### src/rtl/fft_out_reorder.sv
// fft_out_reorder: natural-order reorder buffer behind a radix-2 MDC FFT.
//
// The FFT delivers each frame as N/2 pairs in bit-reversed order. Pair c carries
// X[bitrev(c)] on the upper stream and X[N/2 + bitrev(c)] on the lower stream. This
// block writes each pair into a two-page ping-pong RAM at bitrev(c). It then reads a
// full page linearly, so each frame comes out as pairs {X[k], X[k+N/2]}, k = 0..N/2-1.
//
// Ports:
//   clk, rst_n          clock; synchronous active-low reset
//   in_valid, in_sof    input pair strobe; first pair of a frame (qualified by in_valid)
//   in_up_re/im         upper FFT output
//   in_dn_re/im         lower FFT output
//   out_valid, out_sof  output pair strobe; high with out_valid on k = 0
//   out_idx             bin index k
//   out_lo_re/im        X[k]
//   out_hi_re/im        X[k+N/2]
//   frame_err           (FFT_OUT_REORDER_ERR_EN only) one-cycle pulse when a frame is
//                       aborted by an early in_sof, or dropped because its page is full
//
// Optional feature macro: FFT_OUT_REORDER_ERR_EN.
module fft_out_reorder #(
    parameter int unsigned DW    = 9,
    parameter int unsigned LOG2N = 5
) (
    input  logic                    clk,
    input  logic                    rst_n,
    input  logic                    in_valid,
    input  logic                    in_sof,
    input  logic signed [DW-1:0]    in_up_re,
    input  logic signed [DW-1:0]    in_up_im,
    input  logic signed [DW-1:0]    in_dn_re,
    input  logic signed [DW-1:0]    in_dn_im,
`ifdef FFT_OUT_REORDER_ERR_EN
    output logic                    frame_err,
`endif
    output logic                    out_valid,
    output logic                    out_sof,
    output logic [LOG2N-2:0]        out_idx,
    output logic signed [DW-1:0]    out_lo_re,
    output logic signed [DW-1:0]    out_lo_im,
    output logic signed [DW-1:0]    out_hi_re,
    output logic signed [DW-1:0]    out_hi_im
);

    localparam int unsigned AW   = LOG2N - 1;
    localparam int unsigned HALF = 1 << AW;
    localparam int unsigned SW   = 2 * DW;

    typedef enum logic {StIdle, StRead} state_e;

    function automatic logic [AW-1:0] bitrev(input logic [AW-1:0] a);
        logic [AW-1:0] r;
        for (int i = 0; i < int'(AW); i++) begin
            r[i] = a[AW-1-i];
        end
        return r;
    endfunction

    // Banks are addressed {page, bin}; LO holds X[0..N/2-1], HI holds X[N/2..N-1].
    logic [SW-1:0] lo_mem [0:2*HALF-1];
    logic [SW-1:0] hi_mem [0:2*HALF-1];

    // Write side
    logic [AW-1:0] wr_cnt_q, wr_cnt_d;
    logic          wr_page_q, wr_page_d;
    logic          open_q, open_d;
    logic [1:0]    full_q, full_d;

    // Read side
    state_e        state_q, state_d;
    logic          rd_page_q, rd_page_d;
    logic [AW-1:0] rd_k_q, rd_k_d;

    logic          rd_done;
    logic          page_free;
    logic          sof_acc;
    logic          drop;
    logic          wr_en;
    logic          wr_last;
    logic [AW-1:0] cur_c;
    logic [AW:0]   wr_addr;
    logic [AW:0]   rd_addr;

    assign rd_done = (state_q == StRead) && (rd_k_q == AW'(HALF - 1));
    // A page whose last bin is being read this cycle is free for a write at the same edge:
    // the read is combinational, and the first write lands at bin 0, not at the bin being read.
    assign page_free = !full_q[wr_page_q] || (rd_done && (rd_page_q == wr_page_q));
    assign sof_acc   = in_valid && in_sof;
    assign drop      = sof_acc && !page_free;
    assign cur_c     = in_sof ? '0 : wr_cnt_q;
    assign wr_en     = (sof_acc && page_free) || (in_valid && !in_sof && open_q);
    assign wr_last   = wr_en && (cur_c == AW'(HALF - 1));
    assign wr_addr   = {wr_page_q, bitrev(cur_c)};
    assign rd_addr   = {rd_page_q, rd_k_q};

    always_comb begin
        wr_cnt_d  = wr_cnt_q;
        wr_page_d = wr_page_q;
        open_d    = open_q;
        full_d    = full_q;
        if (rd_done) begin
            full_d[rd_page_q] = 1'b0;
        end
        if (drop) begin
            open_d = 1'b0;
        end else if (wr_en) begin
            if (wr_last) begin
                full_d[wr_page_q] = 1'b1;
                wr_page_d         = !wr_page_q;
                open_d            = 1'b0;
                wr_cnt_d          = '0;
            end else begin
                open_d   = 1'b1;
                wr_cnt_d = cur_c + 1'b1;
            end
        end
    end

    always_comb begin
        state_d   = state_q;
        rd_page_d = rd_page_q;
        rd_k_d    = rd_k_q;
        case (state_q)
            StIdle: begin
                if (full_q[rd_page_q]) begin
                    state_d = StRead;
                    rd_k_d  = '0;
                end
            end
            StRead: begin
                if (rd_done) begin
                    rd_page_d = !rd_page_q;
                    rd_k_d    = '0;
                    // Chain straight into the other page when it is already waiting.
                    state_d   = full_q[!rd_page_q] ? StRead : StIdle;
                end else begin
                    rd_k_d = rd_k_q + 1'b1;
                end
            end
        endcase
    end

    always_ff @(posedge clk) begin
        if (!rst_n) begin
            wr_cnt_q  <= '0;
            wr_page_q <= 1'b0;
            open_q    <= 1'b0;
            full_q    <= 2'b00;
            state_q   <= StIdle;
            rd_page_q <= 1'b0;
            rd_k_q    <= '0;
        end else begin
            wr_cnt_q  <= wr_cnt_d;
            wr_page_q <= wr_page_d;
            open_q    <= open_d;
            full_q    <= full_d;
            state_q   <= state_d;
            rd_page_q <= rd_page_d;
            rd_k_q    <= rd_k_d;
        end
    end

    always_ff @(posedge clk) begin
        if (rst_n && wr_en) begin
            lo_mem[wr_addr] <= {in_up_re, in_up_im};
            hi_mem[wr_addr] <= {in_dn_re, in_dn_im};
        end
    end

    // Output register; data and index hold while out_valid is low.
    always_ff @(posedge clk) begin
        if (!rst_n) begin
            out_valid <= 1'b0;
            out_sof   <= 1'b0;
            out_idx   <= '0;
            out_lo_re <= '0;
            out_lo_im <= '0;
            out_hi_re <= '0;
            out_hi_im <= '0;
        end else if (state_q == StRead) begin
            out_valid              <= 1'b1;
            out_sof                <= (rd_k_q == '0);
            out_idx                <= rd_k_q;
            {out_lo_re, out_lo_im} <= lo_mem[rd_addr];
            {out_hi_re, out_hi_im} <= hi_mem[rd_addr];
        end else begin
            out_valid <= 1'b0;
            out_sof   <= 1'b0;
        end
    end

`ifdef FFT_OUT_REORDER_ERR_EN
    // An open frame always has c != 0, so an accepted sof while open is an abort.
    always_ff @(posedge clk) begin
        if (!rst_n) begin
            frame_err <= 1'b0;
        end else begin
            frame_err <= (sof_acc && open_q) || drop;
        end
    end
`endif

endmodule
### config.mk
export PLATFORM = asap7
export DESIGN_NAME = fft_out_reorder
export DESIGN_NICKNAME = d
export VERILOG_FILES = /design/src/rtl/fft_out_reorder.sv
export SDC_FILE = /design/constraint.sdc
export NUM_CORES = 1
export LEC_CHECK = 0
export ABC_CLOCK_PERIOD_IN_PS = 364
export BUFFER_PORTS_ARGS = -buffer_cell BUFx4_ASAP7_75t_R
export CAP_MARGIN = 20
export CORE_UTILIZATION = 63
export CORNER = BC
export DETAILED_ROUTE_END_ITERATION = 6
export GPL_ROUTABILITY_DRIVEN = 0
export PLACE_DENSITY = 0.82
export SLEW_MARGIN = 30
export SYNTH_ARGS = -nofsm -noshare
export SYNTH_HDL_FRONTEND = slang
export SYNTH_SLANG_ARGS = --single-unit
### constraint.sdc
# times in ps, capacitances in fF
create_clock -name clk -period 364 [get_ports clk]
set_input_delay 54.6 -clock clk [delete_from_list [all_inputs] [get_ports clk]]
set_output_delay 54.6 -clock clk [all_outputs]
set_load 1 [all_outputs]
Word level (Yosys, flattened, before mapping)
Memory sizes are Yosys's and may differ from the RTL's. A register that Yosys moved wholly into a read port is not among the register bits.
Cells that the tools add are included.

word-level totals
  register bits = 20
  memory bits (writable) = 1152
  input port bits = 40
  output and inout port bits = 42
  logic and storage cells = 82
  memories kept = 2

memories
  memory  words  bits a word  read ports  clocked after memory_dff  wr ports  line  source
  hi_mem  32     18           1           1                         1         61    logic [SW-1:0] hi_mem [0:2*HALF-1];
  lo_mem  32     18           1           1                         1         60    logic [SW-1:0] lo_mem [0:2*HALF-1];

cells by class
  $add $sub $neg = 2
  $lt $le $gt $ge = 5
  equality and inequality tests = 4
  mux-type cells = 27
  bitwise gates (word level) = 6
  reduce and logical (&&, ||, !) cells = 26

operators by type and width
  kind                                                                          count
  4-bit two-way mux                                                             4
  1-bit two-way mux                                                             15
  1-bit logical AND                                                             11
  4-bit by 1-bit adder with 4-bit output, second input constant                 2
  4-bit equality test, second input constant                                    2
  2-bit two-way mux                                                             4
  4-bit one-hot mux with 2 select lines                                         1
  1-bit zero test                                                               7
  1-bit by 2-bit less-than comparator with 1-bit output, second input constant  3
  2-bit AND reduction                                                           3
  4-bit zero test                                                               1
  1-bit inverter                                                                3
  3-bit AND reduction                                                           1
  2-bit AND                                                                     1
  1-bit demux with 1-bit select                                                 2
  1-bit >= comparator, second input constant                                    2
  1-bit logical OR                                                              2
  2-bit != test, second input constant                                          1
  2-bit inverter                                                                1
  2-bit bitwise OR                                                              1
  1-bit one-hot mux with 2 select lines                                         1
  2-bit OR reduction                                                            1
  1-bit equality test                                                           1

Depth between registers and ports, before layout
Gate-level depths: netlist of the first run.

  depth in word-level cells = 11
  depth in mapped cells = 10
  gate-level depth less buffers = 6

Worst setup path before layout of the first run
Ideal clock, no wire load.

  kind = input to register
  start point = input port in_sof
  end point = memory lo_mem[21][0] in the netlist's numbering
  library setup time = 15.1 ps
  arrival time = 258.0 ps
  required time = 348.9 ps
  path slack = 90.9 ps
  stages on the path = 9
  path buffers = 3
  cell sequence = BUFx2 > INVx1 > AND3x1 > AND4x1 > BUFx2 > NAND2x1 > BUFx2 > NAND2x1 > OA21x2

between the ends
  cells in the longest elaborated chain, start to end = 7
  elaborated cells on any way between the ends = 10
  those cells by class = mux: 3; reduce/logical: 7

ends and longest elaborated chain
  item                                     line  source
  start, declared                          28    input logic in_sof,
  1-bit zero test                          91    assign wr_en = (sof_acc && page_free) || (in_valid && !in_sof && open_q);
  1-bit logical AND (2 in a row)           91
  1-bit logical OR                         91
  1-bit logical AND                        164   if (rst_n && wr_en) begin
  1-bit two-way mux                        164
  1-bit two-way mux (not written as such)  165   lo_mem[wr_addr] <= {in_up_re, in_up_im};
  end, declared                            60

Several ways; a longest one is shown, not always the timed one.

==> results.toml, run 1 <==
[power]
leakagePower_nw = 609
power.share.clock_pct = 39.8
p_sw_w = 0.00205
vdd_ir_drop_max_mv = 6.80
comb_power_share_pct = 5.2
switching_share_pct = 21.8
powerDensity_mw_per_mm2 = 11300
power_frac_seq_pct = 55.0
power.total_w = 0.00939
p_int_w = 0.00734

[finish]
seq_area_um2 = 352
nNetsFinal = 6109
fillers = 6240
final_util_pct = 65.0
n_antenna_cell = 0
postLayoutCellArea_um2 = 831
synthToLayoutAreaGrowth_pct = 2.19
multi_input_area_um2 = 397
drive_gt1_share_pct = 25.3

[grt]
busiest_layer = "M2"
grt_pass1_vias = 48000
overflow = 0
grt_use_m3_pct = 30.2
grt_pass1_wl_um = 26800
grt_max_degree = 115
m2_usage_pct = 34.8
grt_usage_pct = 14.5
grt_use_m4_pct = 3.25

[clock_network]
clockRootBuffer = "BUFx8"
cts_resized = 0
cts_buffers = 58
cts_tree = "built"
clk_path_buf_depth = 3
clock_latency_ps = 89
cts_max_level = 2
worst_setup_hold_path_clk_slew_ps = 15
clock-sinks = 1208

[critical_path]
rrSetupSlack_ps = 2
path_class = "flop to flop"
cp_cell_sequence = "BUFx6f, BUFx6f, OA211x2, AO21x1, AO21x1, OR4x1, OA211x2"
critPathBufInv = 2
critPathMaxStageDelay_ps = 56
worstPathMaxFanout = 85
cp-end-kind = "flop"
required_ps = 442
critPathSlowestCell = "OA211x2"
arrival_ps = 440
cp_top_family = "compound AO/OA/AOI/OAI gates"
worstSetupStartpointType = "flop"

[synthesis]
synth_common_cells = "1215 x AO21x1, 1208 x DFFHQNx1, 680 x NOR2x1"
async_reset_ff_share_pct = 0
ys_ff_latch = 1208
yosys_warnings = 1
dominantRegCellSynth = "DFFHQNx1"
synth_area_leader_cell = "DFFHQNx1"
syn_inst = 6365
synth_top_area_share_pct = 43.3
synth_most_common_cell = "AO21x1"
ys_types = 27
syn-cell-area_um2 = 813
ys_seq_area_share_pct = 43.3
avgSynthCellArea_um2 = 0.128
synthTopCellsByArea = "DFFHQNx1 43%, AO21x1 13%, NOR2x1 7.3%"
syn_nets = 6405

[placement]
dpl_cell_area_um2 = 804
dp_hpwl_um = 11000
io_buffers = 81

[floorplanning]
die_w_um = 37.9
core_area_mm2 = 0.00128
dieArea_mm2 = 0.00144
start_util_pct = 63.6
die-height_um = 37.9
num_rows = 132
pin_count = 82

[detailed_routing]
wl_um = 17800
drt_pass1_iterations = 6
routed_via_density = 8.52
drcViolationCount = 0
vias = 55000
drt_iter0_drc = 1373
wl_per_cell_um = 2.76
ant_nets = 0

[timing]
fmax_mhz = 2760
period_needed_ps = 362
post-route-period-util_pct = 99.6
hold_viol_final = 0
worst_pin_slew_ps = 296
rsz0062_at_grt = "no"
setup_violations = 0
slew_headroom_pct = 7.62
fin_skew_ps = 11.0
drv_slew = 0
tns_ps = 0

[flow_run]
drv_cap = 0

[run_status]
status = "complete, no violations"

[hold_path]
hold_path_class = "input pin to flop"
==> registers in the layout (all words and copies together), names as in the netlist <==
signal and cells:
full_q 2, hi_mem 576, lo_mem 576, open_q 1
out_hi_im 9, out_hi_re 9, out_idx 4, out_lo_im 9
out_lo_re 9, out_sof 1, out_valid 1, rd_k_q 4
rd_page_q 1, state_q 1, wr_cnt_q 4, wr_page_q 1
==> area by class of cell <==
cell class | instances | area share [%]
clock inverters | 6 | 0.0983
clock buffers | 101 | 3.08
flip-flops and latches | 1208 | 42.4
inverters | 377 | 2.00
repair buffers | 260 | 3.39
multi-input cells | 4164 | 47.9
well taps | 331 | 1.16
==> cells in the final DEF (no fill, tap or decap), types with 5 or more instances in the layout <==
cell type,netlist,layout
OR4x1,74,73
AND3x1,131,131
INVx1,377,373
BUFx2,568,12
DFFHQNx1,1208,1205
AOI21x1,37,37
BUFx16f,0,54
BUFx4f,6,16
OA21x2,542,542
OAI21x1,115,115
BUFx12,0,18
OR2x2,80,80
BUFx6f,25,74
BUFx8,0,5
AOI221x1,72,72
AO22x1,13,13
NAND2x2,0,7
AND2x2,206,206
OA211x2,320,320
AND4x2,0,13
AO21x1,1215,1215
BUFx4,0,81
BUFx3,17,99
NAND2x1,652,645
NOR2x1,680,679
==> path summary, 6_finish.rpt <==
| check | from | end | depth (start not counted) |
|---|---|---|---|
| worst min-delay path | in_up_im[3] | lo_mem[1][3] | 2 |
| worst min register to register | hi_mem[13][13] | hi_mem[13][13] | 1 |
| worst max-delay path | rd_k_q[1] | out_hi_re[2] | 7 |
| worst max register to register | rd_k_q[1] | out_hi_re[2] | 7 |
==> metrics by stage <==
step	worst slack (ps)	hold WS (ps)	cells
after floorplan	90.9	33.4	6365
after global placement	43.5	34.1	6334
after detailed placement	43.7	34.4	6334
after CTS	44.2	0.613	6447
after global routing	24.5	1.03	6447
final	1.63	6.40	6447
==> kinds of logic after synthesis <==
| group | Yosys count | share of synthesized area (%) |
|---|---|---|
| flip-flops | 1208 | 43.3 |
| XOR/XNOR | 4 | 0.0789 |
| buffers and inverters | 993 | 7.84 |
| AND/OR/NAND/NOR | 1843 | 20.0 |
| AO/OA/AOI/OAI | 2317 | 28.7 |
==> timing repair <==
action | 4_1_cts | 5_1_grt
setup buffers | 0 | 0
endpoints found under the setup margin | 0 | 0
hold buffers | 6 | 0
hold endpoints to repair | 11 | 0
==> metal layers <==
layer | vias up | part of all wire [%] | wire length, um
M4 | 262 | 13 | 2360
M6 | 0 | 0.017 | 3
M3 | 3671 | 49 | 8730
M5 | 2 | 2.0 | 355
M1 | 20700 | - | -
M2 | 30400 | 36 | 6350
M7 | - | 0 | 0
==> power by group through the flow <==
stage | combinational, W | sequential, W | clock [W]
final | 0.000488 | 0.00516 | 0.00373
after floorplan | 0.000430 | 0.00534 | 0
after CTS | 0.000485 | 0.00517 | 0.00373
after global routing | 0.000508 | 0.00516 | 0.00386
after detailed placement | 0.000481 | 0.00535 | 0
after global placement | 0.000477 | 0.00535 | 0
Power figures use the tool's default switching activity.
==> run 2, diff against run 1 <==
Settings changed: CELL_PAD_IN_SITES_DETAIL_PLACEMENT from default to 1, CELL_PAD_IN_SITES_GLOBAL_PLACEMENT from default to 1, CORE_UTILIZATION 63 to 51, PLACE_DENSITY 0.82 to default, PLACE_DENSITY_LB_ADDON from default to 0.1, RECOVER_POWER from default to 100.
==> results.toml, run 2 (synthesis results as in run 1) <==
[run_status]
status = "complete, no violations"

[finish]
postLayoutCellArea_um2 = 832
final_cell_mix = "1215 x AO21x1, 1205 x DFFHQNx1, 679 x NOR2x1"
synthToLayoutAreaGrowth_pct = 2.37
top_regs = "hi_mem: 576 flops, lo_mem: 576 flops"
final_common_cell = "AO21x1"
nNetsFinal = 6118
drive_gt1_share_pct = 25.3
fillers = 10600
n_antenna_cell = 0

[critical_path]
cp_cell_sequence = "OR5x1, OA221x2, OAI21x1, AND4x2, BUFx6f, NOR2x1, AO21x1"
critPathSlowestCell = "AND4x2"
required_ps = 440
worstSetupStartpointType = "flop"
ff2ff_path_depth = 7
cp-startpoint = "rd_k_q[0]"
arrival_ps = 434
cp-end-kind = "flop"
cp_top_family = "simple AND/OR/NAND/NOR gates"
worstPathMaxFanout = 28
r2r-end = "hi_mem[19][17]"
rrSetupSlack_ps = 6
path_class = "flop to flop"
critPathMaxStageDelay_ps = 62
reg2reg_from = "rd_k_q[0]"
critPathBufInv = 1

[timing]
fmax_mhz = 2790
hold_viol_final = 0
period_needed_ps = 358
worst_pin_slew_ps = 277
rsz0062_at_grt = "no"
drv_slew = 0
post-route-period-util_pct = 98.4
tns_ps = 0
slew_headroom_pct = 13.3
setup_violations = 0
fin_skew_ps = 10.1

[flow_run]
drv_cap = 0

[hold_path]
worst_hold_startpoint = "in_up_re[1]"
hold_path_class = "input pin to flop"
holdPathStages = 2
hold_path_end = "lo_mem[1][10]"

[clock_network]
cts_buffers = 66
clock-sinks = 1208
clock_latency_ps = 83
worst_setup_hold_path_clk_slew_ps = 16
post-cts-setup-buffers = 0
clockRootBuffer = "BUFx8"
cts_resized = 0
clk_path_buf_depth = 3
cts_max_level = 3
cts_tree = "built"

[detailed_routing]
drt_pass1_iterations = 4
wl_per_cell_um = 3.23
drt_iter0_drc = 1188
routed_via_density = 8.65
vias = 56200
ant_nets = 0
wl_um = 21000
drcViolationCount = 0

[floorplanning]
core_area_mm2 = 0.00158
die-height_um = 41.9
pin_count = 82
start_util_pct = 51.4
dieArea_mm2 = 0.00176
num_rows = 147
die_w_um = 41.9

[power]
powerDensity_mw_per_mm2 = 11600
leakagePower_nw = 606
vdd_ir_drop_max_mv = 5.03

[grt]
overflow = 0
grt_max_degree = 198
grt_pass1_vias = 50400
grt_use_m4_pct = 2.21
busiest_layer = "M2"
m2_usage_pct = 34.8
grt_usage_pct = 14.0
grt_use_m3_pct = 29.1
grt_pass1_wl_um = 30500

[placement]
io_buffers = 81
dpl_cell_area_um2 = 807
dp_hpwl_um = 12500
## run 2: changes by cell type in the layout (fill, tap and decap cells not counted), moves of 2 or more
cell,before,now
BUFx16f,54,63
BUFx8,5,9
INVx3,4,9
AND4x2,13,7
BUFx6f,74,51
NAND2x1,645,651
BUFx3,99,33
INVx6,0,2
BUFx12,18,9
NAND2x2,7,1
BUFx24,2,7
AND4x1,1,7
BUFx4f,16,9
BUFx2,12,104
## run 2: how the worst max path moves through the flow
stage,to,slack [ps],cells past startpoint
floorplan,lo_mem[21][0],91,9
global placement,hi_mem[1][7],37,7
detailed placement,hi_mem[1][7],34,7
CTS,hi_mem[1][7],30,7
global route,lo_mem[17][9],10,7
finish,hi_mem[19][17],6,7
## run 2: where the power goes
group          total, W  internal, W  switching [W]
logic          0.000491     0.000253       0.000238
clock network   0.00402      0.00217        0.00185
registers       0.00517      0.00512      0.0000558
total           0.00968      0.00754        0.00214
## run 2: through the flow
| step | worst slack [ps] | util [%] | total power, W | cells | hold slack, ps |
|---|---|---|---|---|---|
| 6_report | 5.73 | 52.6 | 0.00968 | 6496 | 10.6 |
| 5_1_grt | 9.83 | 52.6 | 0.00984 | 6496 | 5.83 |
| 4_1_cts | 30.0 | 52.9 | 0.00970 | 6495 | 2.42 |
| 3_5_place_dp | 33.5 | 51.0 | 0.00584 | 6375 | 34.5 |
| 3_3_place_gp | 36.7 | 51.0 | 0.00583 | 6375 | 34.2 |
| 2_1_floorplan | 90.9 | - | 0.00577 | 6365 | 33.4 |
## run 2: cell type report
class / instances / area, um2 / area share [%]
timing repair buffer: 261 / 26.3 / 3.16
multi-input combinational: 4164 / 397 / 47.7
tap: 368 / 10.7 / 1.29
sequential: 1208 / 352 / 42.3
clock buffer: 106 / 28.0 / 3.37
inverter: 377 / 16.5 / 1.99
clock inverter: 12 / 1.06 / 0.128
## run 2: routing by layer
metal	wire, um	share of wire [%]	up-vias
M5	294	1.4	2
M1	-	-	20700
M4	1730	8.2	237
M6	5	0.024	0
M2	8680	41	32700
M7	0	0	-
M3	10300	49	2543
## run 2: timing repair
action | 4_1_cts | 5_1_grt
endpoints found under the setup margin | 0 | 5
hold buffers | 2 | 0
endpoints found under the hold margin | 2 | 0
==> run 3, diff against run 2 <==
Settings changed: RECOVER_POWER 100 to 25.
==> results.toml, run 3 (synthesis results as in run 1) <==
[placement]
dp_hpwl_um = 12500
io_buffers = 81
dpl_cell_area_um2 = 807
place_inst = 6375
place_worst_setup_slack_ps = 33.5

[timing]
rsz0062_at_grt = "no"
post-route-period-util_pct = 100
period_needed_ps = 364
fin_ws_ps = 0.122
setup_violations = 0
drv_slew = 0
slew_headroom_pct = 14.1
fin_skew_ps = 8.38
worst_pin_slew_ps = 275
tns_ps = 0
hold_viol_final = 0
fmax_mhz = 2750

[detailed_routing]
drt_iter0_drc = 1146
wl_um = 21000
routed_via_density = 8.62
wl_m2_um = 8590
wl_per_cell_um = 3.23
m4_length_um = 1810
drcViolationCount = 0
wl_m3_um = 10300
vias = 56000
ant_nets = 0
drt_pass1_iterations = 4

[floorplanning]
pin_count = 82
die-height_um = 41.9
dieArea_mm2 = 0.00176
start_util_pct = 51.4
die_w_um = 41.9
num_rows = 147
core_area_mm2 = 0.00158

[clock_network]
clockRootBuffer = "BUFx8"
cts_max_level = 3
worst_setup_hold_path_clk_slew_ps = 18
clk_path_buf_depth = 3
clock-sinks = 1208
cts_resized = 0
cts_tree = "built"
clock_latency_ps = 81
post-cts-setup-buffers = 0
cts_buffers = 66

[critical_path]
cp_cell_sequence = "OR5x1, OA221x2, OAI21x1, AND4x2, BUFx6f, NOR2x1, AO21x1"
critPathSlowestCell = "AND4x2"
reg2reg_from = "rd_k_q[0]"
required_ps = 439
path_class = "flop to flop"
r2r-end = "hi_mem[19][17]"
cp_top_family = "simple AND/OR/NAND/NOR gates"
cp-end-kind = "flop"
ff2ff_path_depth = 7
worstSetupStartpointType = "flop"
critPathMaxStageDelay_ps = 62
arrival_ps = 439
worstPathMaxFanout = 28
critPathBufInv = 1
rrSetupSlack_ps = 0.1
cp-startpoint = "rd_k_q[0]"

[hold_path]
hold_path_end = "hi_mem[28][7]"
worst_hold_startpoint = "in_dn_im[7]"
holdPathStages = 2
hold_path_class = "input pin to flop"

[power]
powerDensity_mw_per_mm2 = 11600
power.total_w = 0.00968
vdd_ir_drop_max_mv = 5.04
leakagePower_nw = 612

[finish]
drive_gt1_share_pct = 25.4
synthToLayoutAreaGrowth_pct = 2.66
postLayoutCellArea_um2 = 834
final_cells = 6496
top_regs = "hi_mem: 576 flops, lo_mem: 576 flops"
n_antenna_cell = 0
nNetsFinal = 6118
final_common_cell = "AO21x1"
final_cell_mix = "1215 x AO21x1, 1205 x DFFHQNx1, 679 x NOR2x1"

[flow_run]
drv_cap = 0

[grt]
grt_pass1_vias = 50400
grt_usage_pct = 14.0
overflow = 0
grt_pass1_wl_um = 30500
grt_max_degree = 198

[run_status]
status = "complete, no violations"
==> run 3: cell types whose count changed in the layout (fill, tap and decap cells not counted), moves of 2 or more <==
cell / change
AND4x2: +5
NAND2x2: +2
BUFx3: +37
AND4x1: -5
BUFx2: -56
BUFx6f: +19
NAND2x1: -2
==> run 3: stage by stage <==
stage | utilization (%) | hold WS (ps)
2_1_floorplan | - | 33.4
3_3_place_gp | 51.0 | 34.2
3_5_place_dp | 51.0 | 34.5
4_1_cts | 52.9 | 2.42
5_1_grt | 52.8 | 5.83
6_report | 52.8 | 10.2
==> run 3: routing by layer <==
layer	track usage [%]	vias up	part of all wire, %
M4	2.21	245	8.6
M7	0	-	0
M3	29.1	2603	49
M1	-	20700	-
M6	0	0	0.043
M5	1.69	4	1.4
M2	34.8	32400	41
==> run 3: area by class of cell <==
type | count | area [um2]
Timing Repair Buffer | 261 | 28.5
Clock buffer | 106 | 28.0
Inverter | 377 | 16.5
Sequential cell | 1208 | 352
Multi-Input combinational cell | 4164 | 397
Tap cell | 368 | 10.7
Clock inverter | 12 | 1.06
Fill cell | 10500 | 747
==> run 3: timing repair <==
action | in CTS | in global routing
endpoints found under the setup margin | 0 | 5
hold endpoints to repair | 2 | 0
hold buffers | 2 | 0
==> run 3: how the worst max path moves through the flow <==
stage	slack (ps)	cells after the start	to
after floorplan	91	9	lo_mem[21][0]
after global placement	37	7	hi_mem[1][7]
after detailed placement	34	7	hi_mem[1][7]
after CTS	30	7	hi_mem[1][7]
after global routing	14	7	hi_mem[1][7]
final	0.1	7	hi_mem[19][17]
==> run 3: where the power goes <==
part	internal [W]	leakage, nW	switching [W]
sequential	0.00512	162	0.0000558
clock	0.00217	28.4	0.00185
combinational	0.000253	422	0.000238
